[src/rtl/uart_pkg.sv]
// Shared UART receive definitions: default frame width, parity selectors and
// the receiver control FSM state encoding.
package uart_pkg;

  localparam int unsigned DATA_WIDTH_DEF = 8;

  localparam bit PARITY_EVEN = 1'b0;
  localparam bit PARITY_ODD  = 1'b1;

  typedef enum logic [1:0] {
    ST_IDLE   = 2'b00,
    ST_DATA   = 2'b01,
    ST_PARITY = 2'b10,
    ST_STOP   = 2'b11
  } rx_state_e;

  // Map the FSM strobes onto the phase they encode; checkstop > load > shift.
  function automatic rx_state_e strobe_phase(input logic shift,
                                             input logic load,
                                             input logic checkstop);
    if (checkstop) return ST_STOP;
    if (load)      return ST_PARITY;
    if (shift)     return ST_DATA;
    return ST_IDLE;
  endfunction

endpackage

[src/rtl/uart_rx_sipo.sv]
// Serial-in/parallel-out data register with saturating bit counter and
// running parity accumulator for the UART receiver.
module uart_rx_sipo
  import uart_pkg::*;
#(
  parameter int unsigned DATA_WIDTH = DATA_WIDTH_DEF
) (
  input  logic                  clk,
  input  logic                  rst_n,
  input  logic                  clear,
  input  logic                  shift_en,
  input  logic                  rx_in,
  output logic [DATA_WIDTH-1:0] shreg,
  output logic                  parity_acc,
  output logic                  full_c
);

  localparam int unsigned CNT_W = $clog2(DATA_WIDTH + 1);

  logic [DATA_WIDTH-1:0] shreg_q, shreg_d;
  logic [CNT_W-1:0]      bit_cnt_q, bit_cnt_d;
  logic                  acc_q, acc_d;

  assign full_c     = (bit_cnt_q == CNT_W'(DATA_WIDTH));
  assign shreg      = shreg_q;
  assign parity_acc = acc_q;

  // LSB-first capture: new bit enters at the MSB and walks down.
  always_comb begin
    shreg_d   = shreg_q;
    bit_cnt_d = bit_cnt_q;
    acc_d     = acc_q;
    if (clear) begin
      shreg_d   = '0;
      bit_cnt_d = '0;
      acc_d     = 1'b0;
    end else if (shift_en && !full_c) begin
      shreg_d   = {rx_in, shreg_q[DATA_WIDTH-1:1]};
      bit_cnt_d = bit_cnt_q + CNT_W'(1);
      acc_d     = acc_q ^ rx_in;
    end
  end

  always_ff @(posedge clk or negedge rst_n) begin
    if (!rst_n) begin
      shreg_q   <= '0;
      bit_cnt_q <= '0;
      acc_q     <= 1'b0;
    end else begin
      shreg_q   <= shreg_d;
      bit_cnt_q <= bit_cnt_d;
      acc_q     <= acc_d;
    end
  end

endmodule

[src/rtl/uart_rx_shift_unit.sv]
// UART receive datapath: captures data/parity/stop bits on FSM strobes and
// presents completed frames to the host with a valid/read handshake.
module uart_rx_shift_unit #(
  parameter int unsigned DATA_WIDTH = uart_pkg::DATA_WIDTH_DEF,
  parameter bit          PARITY_ODD = uart_pkg::PARITY_EVEN
) (
  input  logic                  clk,
  input  logic                  reset,
  input  logic                  rx_in,
  input  logic                  shift,
  input  logic                  load,
  input  logic                  checkstop,
  input  logic                  rd_en,
  output logic [DATA_WIDTH-1:0] data_out,
  output logic                  data_valid,
  output logic                  paritybiterror,
  output logic                  framing_error,
  output logic                  overrun_error
);

  uart_pkg::rx_state_e phase_c;

  logic [DATA_WIDTH-1:0] shreg;
  logic                  parity_acc;
  logic                  full_c;
  logic                  load_rise_c, stop_rise_c;

  logic                  in_parity_q, in_parity_d;
  logic                  in_stop_q, in_stop_d;
  logic                  short_frame_q, short_frame_d;
  logic [DATA_WIDTH-1:0] data_out_q, data_out_d;
  logic                  data_valid_q, data_valid_d;
  logic                  parity_err_q, parity_err_d;
  logic                  framing_err_q, framing_err_d;
  logic                  overrun_q, overrun_d;

  assign phase_c     = uart_pkg::strobe_phase(shift, load, checkstop);
  assign load_rise_c = (phase_c == uart_pkg::ST_PARITY) && !in_parity_q;
  assign stop_rise_c = (phase_c == uart_pkg::ST_STOP) && !in_stop_q;

  uart_rx_sipo #(
    .DATA_WIDTH (DATA_WIDTH)
  ) u_sipo (
    .clk        (clk),
    .rst_n      (reset),
    .clear      (phase_c == uart_pkg::ST_IDLE),
    .shift_en   (phase_c == uart_pkg::ST_DATA),
    .rx_in      (rx_in),
    .shreg      (shreg),
    .parity_acc (parity_acc),
    .full_c     (full_c)
  );

  // Completion wins over a same-cycle read: valid stays set, overrun is not raised.
  always_comb begin
    in_parity_d   = (phase_c == uart_pkg::ST_PARITY);
    in_stop_d     = (phase_c == uart_pkg::ST_STOP);
    short_frame_d = short_frame_q;
    data_out_d    = data_out_q;
    data_valid_d  = data_valid_q;
    parity_err_d  = parity_err_q;
    framing_err_d = framing_err_q;
    overrun_d     = overrun_q;

    if (load_rise_c) begin
      parity_err_d  = parity_acc ^ rx_in ^ PARITY_ODD;
      short_frame_d = !full_c;
    end

    if (rd_en && data_valid_q) begin
      data_valid_d = 1'b0;
      overrun_d    = 1'b0;
    end

    if (stop_rise_c) begin
      data_out_d    = shreg;
      framing_err_d = !rx_in || short_frame_q;
      data_valid_d  = 1'b1;
      short_frame_d = 1'b0;
      if (data_valid_q && !rd_en) overrun_d = 1'b1;
    end
  end

  always_ff @(posedge clk or negedge reset) begin
    if (!reset) begin
      in_parity_q   <= 1'b0;
      in_stop_q     <= 1'b0;
      short_frame_q <= 1'b0;
      data_out_q    <= '0;
      data_valid_q  <= 1'b0;
      parity_err_q  <= 1'b0;
      framing_err_q <= 1'b0;
      overrun_q     <= 1'b0;
    end else begin
      in_parity_q   <= in_parity_d;
      in_stop_q     <= in_stop_d;
      short_frame_q <= short_frame_d;
      data_out_q    <= data_out_d;
      data_valid_q  <= data_valid_d;
      parity_err_q  <= parity_err_d;
      framing_err_q <= framing_err_d;
      overrun_q     <= overrun_d;
    end
  end

  assign data_out       = data_out_q;
  assign data_valid     = data_valid_q;
  assign paritybiterror = parity_err_q;
  assign framing_error  = framing_err_q;
  assign overrun_error  = overrun_q;

  // The FSM must never raise more than one phase strobe at a time.
  strobe_onehot_a: assert property (@(posedge clk) disable iff (!reset)
    $onehot0({shift, load, checkstop}))
    else $error("uart_rx_shift_unit: conflicting shift/load/checkstop strobes");

endmodule
[config.mk]
export PLATFORM = ihp-sg13g2
export DESIGN_NAME = uart_rx_shift_unit
export DESIGN_NICKNAME = d
export VERILOG_FILES = /design/src/rtl/uart_pkg.sv /design/src/rtl/uart_rx_sipo.sv /design/src/rtl/uart_rx_shift_unit.sv
export SDC_FILE = /design/constraint.sdc
export NUM_CORES = 1
export LEC_CHECK = 0
export ABC_AREA = 0
export BUFFER_PORTS_ARGS = -buffer_cell sg13g2_buf_2
export CAP_MARGIN = 20
export CORE_MARGIN = 18
export CORE_UTILIZATION = 55
export DETAILED_ROUTE_END_ITERATION = 8
export GPL_ROUTABILITY_DRIVEN = 0
export GPL_TIMING_DRIVEN = 0
export PLACE_DENSITY = 0.8
export SETUP_SLACK_MARGIN = 0.3
export SYNTH_ARGS = -nofsm -noshare
export SYNTH_HDL_FRONTEND = slang
export SYNTH_SLANG_ARGS = --single-unit
export TNS_END_PERCENT = 100
[constraint.sdc]
create_clock -name clk -period 1.2 [get_ports clk]
set_clock_uncertainty 0.1 [all_clocks]
set_input_delay 0.12 -clock clk [delete_from_list [all_inputs] [get_ports clk]]
set_output_delay 0.12 -clock clk [all_outputs]
set_load 0.02 [all_outputs]
# --- Word level (Yosys, flattened, before mapping) ---
# Index checks and enable logic that the tools add are counted.
word_totals:
  ff_bits: 28
  latch_bits: 0
  mem_bits_rw: 0
  rom_bits: 0
  inputBits: 7
  output_inout_bits: 12
  elab_cells: 57
  memories: 0
op_classes:
  n_addsub: 1
  multipliers: 0
  div_mod_pow: 0
  n_lt_le_gt_ge: 0
  eq_ne: 4
  n_shift: 0
  mux: 25
  bitwise_logic: 1
  reduce_logical: 15
ops:
  columns: ["cell", "count"]
  rows:
  - ["$mux W8", 2]
  - ["$mux W1", 15]
  - ["$mux W2", 6]
  - ["$mux W4", 2]
  - ["$reduce_bool A2 Y1", 3]
  - ["$logic_and A1 B1 Y1", 5]
  - ["$logic_not A1 Y1", 5]
  - ["$add A4 B1 Y4 const B", 1]
  - ["$eq A2 B2 Y1 const B", 2]
  - ["$eq A4 B4 Y1 const B", 1]
  - ["$eq A2 B1 Y1 const B", 1]
  - ["$logic_not A2 Y1", 1]
  - ["$logic_or A1 B1 Y1", 1]
  - ["$xor A1 B1 Y1", 1]

# --- Depth between registers and ports, before layout ---
# Gate-level depths: netlist of run 1.
depth:
  depth_word: 11
  depth_mapped: 5
  depth_no_buf: 4

# --- Cells and area by module ---
# From an unflattened synthesis of run 1, not the netlist that was laid out.
hier_totals:
  cells_unflattened: 103
  hier_area_um2: 2182.7
modules_own_cells:
  columns: ["module", "instances", "cells_per_inst", "area_each_um2", "seq_area_each_um2"]
  rows:
  - ["uart_rx_shift_unit", 1, 44, 1105.0, 734.8]
  - ["uart_rx_sipo", 1, 59, 1077.8, 636.9]

# --- Least setup slack after synthesis of run 1 ---
# Ideal clock, no wire load.
synth_path:
  path_type: "flip-flop to flip-flop"
  from: "reg u_sipo.bit_cnt_q[3]"
  to: "reg u_sipo.shreg_q[0], in the netlist u_sipo.shreg[0]"
  setup_ns: 0.128
  arrival_ns: 0.672
  required_time_ns: 0.972
  slack_ns: 0.300
  path_stages_with_launch: 6
  path_buffers: 1
  period_less_slack_ns: 0.900
  path_cell_list: "dfrbpq_1 nor2b_1 and2_1 buf_2 a22oi_1 o21ai_1"
synth_via:
  elab_chain_cells: 4
synth_lines:
  columns: ["element", "line", "source"]
  rows:
  - ["from (decl)", "uart_rx_sipo.sv:21", "logic [CNT_W-1:0] bit_cnt_q, bit_cnt_d;"]
  - ["from (signal assigned)", "uart_rx_sipo.sv:51", "bit_cnt_q <= bit_cnt_d;"]
  - ["$eq A4 B4 Y1", "uart_rx_sipo.sv:24", "assign full_c = (bit_cnt_q == CNT_W'(DATA_WIDTH));"]
  - ["$logic_not A1 Y1", "uart_rx_sipo.sv:37", "end else if (shift_en && !full_c) begin"]
  - ["$logic_and A1 B1 Y1", "uart_rx_sipo.sv:37", null]
  - ["$reduce_bool A2 Y1 (no line)", null, null]
  - ["to (signal assigned)", "uart_rx_sipo.sv:50", "shreg_q <= shreg_d;"]
  - ["to (decl)", "uart_rx_sipo.sv:20", "logic [DATA_WIDTH-1:0] shreg_q, shreg_d;"]
# Every way passes these cells.
# A chain may end at the register's enable or synchronous reset.

# --- Worst setup path in the final report of run 1 ---
layout_path:
  from: "reg u_sipo.bit_cnt_q[3]"
  to: "reg u_sipo.shreg_q[5], in the netlist u_sipo.shreg[5]"
# Same word-level chain as after synthesis.

==> results.sh, run 1 <==
export IMPL_well_tap_count=0
export IMPL_timing_max_cap_violations=0
export IMPL_viasPerCell=5.95
export IMPL_cell_area_synth_mm2=0.00219
export IMPL_area_delta_synth_final_pct=23.1
export IMPL_outcome="finished, final reports clean"
export IMPL_placed_area_mm2=0.00241
export IMPL_p_total_mw=2.31
export IMPL_fin_hold_ws_ns=0.0366
export IMPL_post_route_worst_setup_slack_ns=0.238
export IMPL_clk_latency_ns=0.20
export IMPL_synthDominantAreaCellType="dfrbpq_1"
export IMPL_final_cell_count_no_fill=152
export IMPL_global_route_wire_length_before_repair_um=5770
export IMPL_r2r_setup_slack_ns=0.24
export IMPL_dp_hpwl_um=2690
export IMPL_maxSlewHeadroom=0.907
export IMPL_num_rows=16
export IMPL_data_required_time_at_the_worst_endpoint_ns=1.18
export IMPL_yosys_area_share_simple=0.117
export IMPL_core_area_mm2=0.00377
export IMPL_grt_antenna_before_repair=0
export IMPL_horizontal_die_dimension_um=99.1
export IMPL_fin_crit_ns=0.962
export IMPL_clock_fmax_mhz=1040
export IMPL_synth_top_cells_by_area="dfrbpq_1 (63%), mux2_1 (7.5%), o21ai_1 (5.4%)"
export IMPL_insertedDiodeCount=0
export IMPL_area_share_of_the_leading_cell_type_in_the_synthesized_netlist=0.627
export IMPL_timing_critical_path_to_type="flip-flop"
export IMPL_h_tree_depth=2
export IMPL_power_per_cell_area_mw_per_mm2=859
export IMPL_wire_per_inst_um=24.5
export IMPL_cts_root_buffer_cell="buf_2"
export IMPL_fraction_of_final_layout_cells_with_drive_strength_greater_than_1=0.257
export IMPL_path_max_fanout=8
export IMPL_mean_area_per_synthesized_cell_um2=20.1
export IMPL_rr_startpoint="u_sipo.bit_cnt_q[3]"
export IMPL_tritoncts="done"
export IMPL_initial_utilization=0.579
export IMPL_post_synthesis_compound_gate_area_fraction=0.142
export IMPL_setup_repair_after_global_routing_missed_its_margin="true"
export IMPL_setup_total_negative_slack_ns=0
export IMPL_yosys_area_share_xor_xnor=0.00664
export IMPL_synthMuxAreaShare=0.0747
export IMPL_first_pass_iteration_count_of_the_detailed_router=4
export IMPL_timing_final_crit_share=0.801
export IMPL_fin_util=0.713
export IMPL_layout_nets=161
export IMPL_drv_slew=0
export IMPL_critical_path_class="flip-flop to flip-flop"
export IMPL_syn_num_nets=116
export IMPL_detailedRoute_firstIterationViolations=50
export IMPL_rr_worst_depth=6
export IMPL_die_area_mm2=0.00981
export IMPL_worst_margin_pin_slew_ns=0.233
export IMPL_drv_fanout=0
export IMPL_library_cells_used_by_synthesis=21
export IMPL_design_area_mm2=0.00269
export IMPL_antenna_left=0
export IMPL_post_synth_top_count_cell="dfrbpq_1"
export IMPL_ys_seq_elements=28
export IMPL_min_path_cells=3
export IMPL_worst_ep_arrival_time_ns=0.94
export IMPL_vdd_ir_drop_worst_mv=3.86
export IMPL_ctsLongestPathBuffers=2
export IMPL_start_kind="flip-flop"
export IMPL_hold_path_startpoint="shift"
export IMPL_drc=0
export IMPL_num_io_pins=19
export IMPL_synth_yosys_warnings=1
export IMPL_post_synth_inst_count=109
export IMPL_timing_final_setup_violations=0
export IMPL_synth_yosys_seq_area_share=0.627
export IMPL_dp_slack_ns=0.0734
export IMPL_floorplan_die_height_um=99.1
export IMPL_critical_r2r_capture="u_sipo.shreg[5]"
export IMPL_via_count_of_the_first_global_routing_pass=940
export IMPL_grt_overflow=0
export IMPL_fillCellCount=165
export IMPL_static_leakage_power_nw=87.8
export IMPL_ranking_of_synthesized_cells_by_instance_count="dfrbpq_1 (28), nand2_1 (14), o21ai_1 (13), a22oi_1 (9), mux2_1 (9)"
export IMPL_cts_buffers_inserted=5
export IMPL_dr_total_vias=905
export IMPL_hp_class="primary input to flip-flop"
export IMPL_path_clk_slew_ns=0.08
export IMPL_numClockSinks=28
export IMPL_grt_start_max_net_pins=9
export IMPL_final_hold_vio_count=0
export IMPL_route_final_wire_length_um=3720
export IMPL_dp_cells=136
export IMPL_grtUsageTotal=0.0563
export IMPL_main_combinational_cell_family_by_area_after_synthesis="compound AO/OA/AOI/OAI gates"
export IMPL_ys_dominant_reg_cell="dfrbpq_1"
export IMPL_holdPathEnd="u_sipo.bit_cnt_q[1]"
export IMPL_io_buffer_count=18
## metal layers
metal / wire length (um) / global-route usage
Metal5: 0 / 0
Metal4: 39 / 0
Metal3: 1550 / 0.0797
Metal2: 2130 / 0.155
## cells in the final DEF, fill, tap and decap left out, types with 3 or more instances in the layout
cell           count
a21oi_1            4
mux2_1             9
buf_2             24
a22oi_1            9
nor2b_1            3
nand2_1           14
inv_1              6
dlygate4sd3_1      3
dfrbpq_1          24
buf_1             14
buf_8              4
dfrbpq_2           4
and2_1             3
o21ai_1           13
## kinds of logic after synthesis
group | count (synthesis)
AOI/OAI and AO/OA | 30
xor gates and xnor gates | 1
muxes | 9
and+or+nand+nor | 31
buffers and inverters | 10
DFF | 28
## cell type report
cell class | count | area [um^2] | share of cell area
Sequential cell | 28 | 1380 | 0.512
Multi-Input combinational cell | 71 | 757 | 0.281
Timing Repair Buffer | 38 | 423 | 0.157
Buffer | 4 | 54.4 | 0.0202
Clock buffer | 5 | 45.4 | 0.0169
Inverter | 6 | 32.7 | 0.0121
## critical path, cell delays in order, from the launching register on
cell and delay [ns]:
dfrbpq_2 0.20, nor2b_2 0.11, and2_1 0.11, buf_8 0.08
buf_16 0.07, a22oi_1 0.08, o21ai_1 0.09
## what timing repair did
action / 4_1_cts / 5_1_grt
setup buffers: 3 / 5
hold endpoints to repair: 4 / 0
pin swaps: 2 / 2
setup endpoints to repair: 19 / 20
gates cloned: 0 / 0
hold buffers: 3 / 0
gates resized for setup: 17 / 4
## report_power, final
group	total, mW	switching (mW)	internal (mW)
Combinational	0.479	0.220	0.259
Sequential	1.57	0.0905	1.48
Clock	0.257	0.173	0.0840
Total	2.31	0.484	1.83
## registers in the layout (all words and copies together), names as in the netlist
signal,cells
data_out,8
data_valid,1
framing_error,1
in_parity_q,1
in_stop_q,1
overrun_error,1
paritybiterror,1
short_frame_q,1
u_sipo.bit_cnt_q,4
u_sipo.parity_acc,1
u_sipo.shreg,8
## worst max path at each step
stage / startpoint / end / slack (ns) / depth (start not counted)
2_1_floorplan: u_sipo.bit_cnt_q[3] / u_sipo.shreg[0] / 0.30 / 5
3_3_place_gp: checkstop / u_sipo.shreg[0] / 0.20 / 6
3_5_place_dp: checkstop / u_sipo.bit_cnt_q[0] / 0.07 / 7
4_1_cts: u_sipo.bit_cnt_q[3] / u_sipo.shreg[0] / 0.25 / 6
5_1_grt: u_sipo.bit_cnt_q[3] / u_sipo.shreg[0] / 0.18 / 6
6_report: u_sipo.bit_cnt_q[3] / u_sipo.shreg[5] / 0.24 / 6
Note: power is estimated with default switching activity, not from simulation.
==> inputs of run 2 (changes only) <==
clock period = 0.9 ns   (was 1.2 ns; I/O delays follow)
==> results.sh, run 2 (same netlist as run 1, synthesis figures left out) <==
export IMPL_grtUsageTotal=0.0665
export IMPL_failed_checks="hold timing, setup timing"
export IMPL_grt_start_max_net_pins=9
export IMPL_most_common_layout_cells="buf_1 (23), buf_8 (19), buf_2 (15), dfrbpq_2 (15)"
export IMPL_dp_hpwl_um=2600
export IMPL_tritoncts="done"
export IMPL_dp_slack_ns=-0.191
export IMPL_final_hold_vio_count=4
export IMPL_power_share_switching=0.213
export IMPL_antenna_left=0
export IMPL_clk_latency_ns=0.21
export IMPL_well_tap_count=0
export IMPL_vdd_ir_drop_worst_mv=10.1
export IMPL_internal_power_mw=2.66
export IMPL_ctsLongestPathBuffers=2
export IMPL_p_total_mw=3.39
export IMPL_num_rows=16
export IMPL_start_kind="flip-flop"
export IMPL_static_leakage_power_nw=73.7
export IMPL_post_route_worst_setup_slack_ns=-0.0754
export IMPL_global_route_wire_length_before_repair_um=6970
export IMPL_worst_margin_pin_slew_ns=0.235
export IMPL_path_clk_slew_ns=0.08
export IMPL_fillCellCount=138
export IMPL_critPathSlowestCell="dfrbpq_2"
export IMPL_timing_critical_path_to_type="flip-flop"
export IMPL_setup_repair_after_global_routing_missed_its_margin="true"
export IMPL_io_buffer_count=18
export IMPL_viasPerCell=6.24
export IMPL_rr_startpoint="u_sipo.bit_cnt_q[3]"
export IMPL_core_area_mm2=0.00377
export IMPL_data_required_time_at_the_worst_endpoint_ns=0.88
export IMPL_outcome="finished with violations"
export IMPL_critical_path_class="flip-flop to flip-flop"
export IMPL_hold_path_startpoint="checkstop"
export IMPL_insertedDiodeCount=0
export IMPL_num_io_pins=19
export IMPL_power_sequential_fraction=0.627
export IMPL_clock_fmax_mhz=1030
export IMPL_fin_hold_ws_ns=-0.102
export IMPL_horizontal_die_dimension_um=99.1
export IMPL_drc=0
export IMPL_cp_top_family="simple AND/OR/NAND/NOR gates"
export IMPL_fin_util=0.821
export IMPL_timing_final_setup_violations=10
export IMPL_fin_crit_ns=0.975
export IMPL_grt_overflow=0
export IMPL_bufs_and_invs_on_worst_path=2
export IMPL_timing_final_crit_share=1.08
export IMPL_worst_ep_arrival_time_ns=0.95
export IMPL_layout_nets=171
export IMPL_share_comb_of_total_power=0.256
export IMPL_maxSlewHeadroom=0.906
export IMPL_floorplan_die_height_um=99.1
export IMPL_placed_area_mm2=0.00248
export IMPL_cp_peak_stage_delay_ns=0.21
export IMPL_fraction_of_final_layout_cells_with_drive_strength_greater_than_1=0.406
export IMPL_crit_chain="nor2b_2 -> and2_2 -> buf_8 -> buf_1 -> a22oi_1 -> o21ai_1"
export IMPL_power_per_cell_area_mw_per_mm2=1090
export IMPL_hp_class="primary input to flip-flop"
export IMPL_numClockSinks=28
export IMPL_dr_total_vias=1030
export IMPL_first_pass_iteration_count_of_the_detailed_router=4
export IMPL_drv_slew=0
export IMPL_cts_root_buffer_cell="buf_2"
export IMPL_critical_path_startpoint="u_sipo.bit_cnt_q[3]"
export IMPL_final_common_cell="buf_1"
export IMPL_die_area_mm2=0.00981
export IMPL_area_delta_synth_final_pct=41.7
export IMPL_grt_antenna_before_repair=0
export IMPL_initial_utilization=0.579
export IMPL_cts_buffers_inserted=5
export IMPL_drv_fanout=0
export IMPL_design_area_mm2=0.00310
export IMPL_h_tree_depth=2
export IMPL_path_max_fanout=3
export IMPL_wire_per_inst_um=25.0
export IMPL_timing_max_cap_violations=0
export IMPL_switchingPower_mw=0.721
export IMPL_detailedRoute_firstIterationViolations=92
export IMPL_route_final_wire_length_um=4120
export IMPL_via_count_of_the_first_global_routing_pass=1112
export IMPL_p_clk_frac=0.117
[run 2: worst paths after layout]
kind	to	slack, ns	cells past startpoint
worst max-delay path	u_sipo.shreg[7]	-0.08	6
worst min-delay path	in_stop_q	-0.10	1
worst max register to register	u_sipo.shreg[7]	-0.08	6
worst min register to register	short_frame_q	0.21	2
max in group asynchronous	u_sipo.shreg[0]	0.34	3
min in group asynchronous	u_sipo.bit_cnt_q[1]	0.22	3
[run 2: what timing repair did]
item | in CTS | in global routing
setup endpoints to repair | 38 | 38
pin swaps | 9 | 8
hold endpoints to repair | 6 | 6
resized for setup | 43 | 10
setup buffers | 19 | 1
[run 2: per-stage QoR]
stage | hold slack [ns] | instances | TNS [ns]
floorplan | 0.0222 | 109 | 0
global placement | 0.113 | 127 | -0.649
detailed placement | 0.117 | 137 | -2.65
CTS | -0.115 | 164 | -0.368
global route | -0.134 | 165 | -1.27
finish | -0.102 | 165 | -0.586
[run 2: final cells by class]
| type | instances | area, um^2 | share of cell area |
|---|---|---|---|
| multi-input cells | 71 | 804 | 0.260 |
| inverters | 6 | 38.1 | 0.0123 |
| repair buffers | 48 | 720 | 0.233 |
| clock buffers | 8 | 67.1 | 0.0217 |
| plain buffers | 4 | 68.9 | 0.0223 |
| flip-flops and latches | 28 | 1400 | 0.452 |
[run 2: metal layers]
layer / share of wire / GRT usage / wire (um) / vias up
Metal1: - / - / - / 518
Metal2: 0.59 / 0.193 / 2410 / 474
Metal3: 0.37 / 0.0874 / 1510 / 38
Metal4: 0.049 / 0 / 200 / 0
Metal5: 0 / 0 / 0 / -
[run 2: power by group through the flow]
stage	clock network (mW)	registers, mW	logic, mW
global placement	0	2.13	0.453
floorplan	0	2.16	0.280
finish	0.398	2.12	0.865
detailed placement	0	2.14	0.485
global route	0.454	2.14	0.942
CTS	0.409	2.11	0.820
==> inputs of run 3 (changes only) <==
CORE_AREA = 18 18 81 84   (was unset)
CORE_MARGIN = unset   (was 18)
CORE_UTILIZATION = unset   (was 55)
CTS_BUF_LIST = sg13g2_buf_2   (was unset)
DIE_AREA = 0 0 99 102   (was unset)
PLACE_DENSITY = 0.81   (was 0.8)
==> results.sh, run 3 (same netlist as run 1, synthesis figures left out) <==
export IMPL_critical_path_class="primary input to flip-flop"
export IMPL_io_buffer_count=18
export IMPL_drv_slew=0
export IMPL_drc=0
export IMPL_floorplan_die_height_um=102
export IMPL_power_per_cell_area_mw_per_mm2=1090
export IMPL_crit_chain="buf_2 -> dlygate4sd3_1 -> nor2b_1 -> nor2b_2 -> nand2b_1 -> a21oi_1"
export IMPL_fin_crit_ns=1.03
export IMPL_tritoncts="done"
export IMPL_fillCellCount=134
export IMPL_cts_buffers_inserted=5
export IMPL_outcome="finished with violations"
export IMPL_vdd_ir_drop_worst_mv=12.9
export IMPL_route_final_wire_length_um=4680
export IMPL_horizontal_die_dimension_um=99
export IMPL_bufs_and_invs_on_worst_path=2
export IMPL_data_required_time_at_the_worst_endpoint_ns=0.90
export IMPL_power_sequential_fraction=0.616
export IMPL_numClockSinks=28
export IMPL_detailedRoute_firstIterationViolations=86
export IMPL_worst_margin_pin_slew_ns=0.231
export IMPL_timing_critical_path_to_type="flip-flop"
export IMPL_dr_total_vias=1078
export IMPL_grt_overflow=0
export IMPL_drv_fanout=0
export IMPL_layout_nets=178
export IMPL_design_area_mm2=0.00320
export IMPL_final_common_cell="buf_1"
export IMPL_clk_latency_ns=0.21
export IMPL_global_route_wire_length_before_repair_um=7060
export IMPL_setup_repair_after_global_routing_missed_its_margin="true"
export IMPL_setup_total_negative_slack_ns=-0.726
export IMPL_maxSlewHeadroom=0.908
export IMPL_hold_path_startpoint="load"
export IMPL_min_path_cells=2
export IMPL_fin_util=0.797
export IMPL_cp_top_family="buffers and inverters"
export IMPL_num_io_pins=19
export IMPL_insertedDiodeCount=0
export IMPL_switchingPower_mw=0.754
export IMPL_p_clk_frac=0.124
export IMPL_num_rows=17
export IMPL_timing_final_setup_violations=12
export IMPL_clock_fmax_mhz=967
export IMPL_cts_root_buffer_cell="buf_2"
export IMPL_critical_r2r_capture="u_sipo.shreg[6]"
export IMPL_failed_checks="hold timing, setup timing"
export IMPL_antenna_left=0
export IMPL_path_max_fanout=4
export IMPL_hp_class="primary input to flip-flop"
export IMPL_core_area_mm2=0.00401
export IMPL_via_count_of_the_first_global_routing_pass=1080
export IMPL_start_kind="primary input"
export IMPL_internal_power_mw=2.72
export IMPL_ctsLongestPathBuffers=2
export IMPL_wire_per_inst_um=27.2
export IMPL_critPathSlowestCell="dlygate4sd3_1"
export IMPL_initial_utilization=0.545
export IMPL_grtUsageTotal=0.0646
export IMPL_final_hold_vio_count=3
export IMPL_r2r_setup_slack_ns=-0.11
export IMPL_viasPerCell=6.27
export IMPL_timing_final_crit_share=1.15
export IMPL_die_area_mm2=0.0101
export IMPL_power_share_switching=0.217
export IMPL_grt_start_max_net_pins=9
export IMPL_grt_antenna_before_repair=0
export IMPL_path_clk_slew_ns=0.08
export IMPL_cp_peak_stage_delay_ns=0.40
export IMPL_first_pass_iteration_count_of_the_detailed_router=4
export IMPL_share_comb_of_total_power=0.260
export IMPL_holdPathEnd="in_parity_q"
export IMPL_dp_cells=136
export IMPL_fraction_of_final_layout_cells_with_drive_strength_greater_than_1=0.413
export IMPL_area_delta_synth_final_pct=46.1
export IMPL_h_tree_depth=2
export IMPL_static_leakage_power_nw=87.1
export IMPL_well_tap_count=0
export IMPL_post_route_worst_setup_slack_ns=-0.134
export IMPL_final_cell_count_no_fill=172
export IMPL_most_common_layout_cells="buf_1 (25), buf_8 (21), dfrbpq_2 (17)"
export IMPL_rr_worst_depth=6
export IMPL_dp_hpwl_um=2860
export IMPL_rr_startpoint="u_sipo.bit_cnt_q[3]"
export IMPL_placed_area_mm2=0.00247
export IMPL_fin_hold_ws_ns=-0.0442
export IMPL_timing_max_cap_violations=0
export IMPL_worst_ep_arrival_time_ns=1.03
## run 3: cell types whose count changed in the layout (fill, tap and decap cells not counted), sizes merged
| cell | change |
|---|---|
| buf | +5 |
| dlygate4sd3 | +2 |
## run 3: area by class of cell
class / instances / area (um^2) / area share
Multi-Input combinational cell: 71 / 795 / 0.249
Timing Repair Buffer: 55 / 818 / 0.256
Sequential cell: 28 / 1400 / 0.439
Buffer: 4 / 68.9 / 0.0216
Clock buffer: 8 / 72.6 / 0.0227
Inverter: 6 / 38.1 / 0.0119
## run 3: repair_timing
action | CTS | global route
setup buffers | 21 | 5
gates cloned | 0 | 0
hold endpoints to repair | 7 | 6
gates resized for setup | 51 | 7
setup endpoints to repair | 46 | 38
pin swaps | 8 | 5
## run 3: worst max path at each step
stage | start | end | slack (ns) | cells past startpoint
2_1_floorplan | u_sipo.bit_cnt_q[3] | u_sipo.shreg[0] | 0.05 | 5
3_3_place_gp | checkstop | u_sipo.shreg[0] | -0.08 | 6
3_5_place_dp | u_sipo.bit_cnt_q[3] | u_sipo.shreg[0] | -0.20 | 6
4_1_cts | u_sipo.bit_cnt_q[3] | u_sipo.shreg[0] | -0.05 | 6
5_1_grt | u_sipo.bit_cnt_q[0] | u_sipo.shreg[6] | -0.18 | 6
6_report | checkstop | short_frame_q | -0.13 | 6
## run 3: worst register-to-register path: cells and delay by family (launching register included)
kind / cells / stage delay, ns
DFF: 1 / 0.20
and+or+nand+nor: 2 / 0.21
AOI/OAI and AO/OA: 2 / 0.21
buffers and inverters: 2 / 0.15
## run 3: through the flow
step	total power, mW	setup WS [ns]	hold slack (ns)
finish	3.47	-0.134	-0.0442
global route	3.61	-0.181	-0.0668
CTS	3.41	-0.0477	-0.120
detailed placement	2.64	-0.200	0.116
global placement	2.58	-0.0752	0.111
floorplan	2.44	0.0515	0.0222
## run 3: per-layer routing
metal / wire (um) / up-vias / global-route usage
Metal1: - / 532 / -
Metal2: 2760 / 513 / 0.174
Metal3: 1760 / 33 / 0.0922
Metal4: 151 / 0 / 0
Metal5: 0 / - / 0
## run 3: power groups by stage
stage	Clock (mW)	Sequential, mW	Combinational [mW]
final	0.430	2.14	0.901
after CTS	0.435	2.12	0.850
after global routing	0.486	2.16	0.970
after floorplan	0	2.16	0.280
after detailed placement	0	2.15	0.490
after global placement	0	2.13	0.451
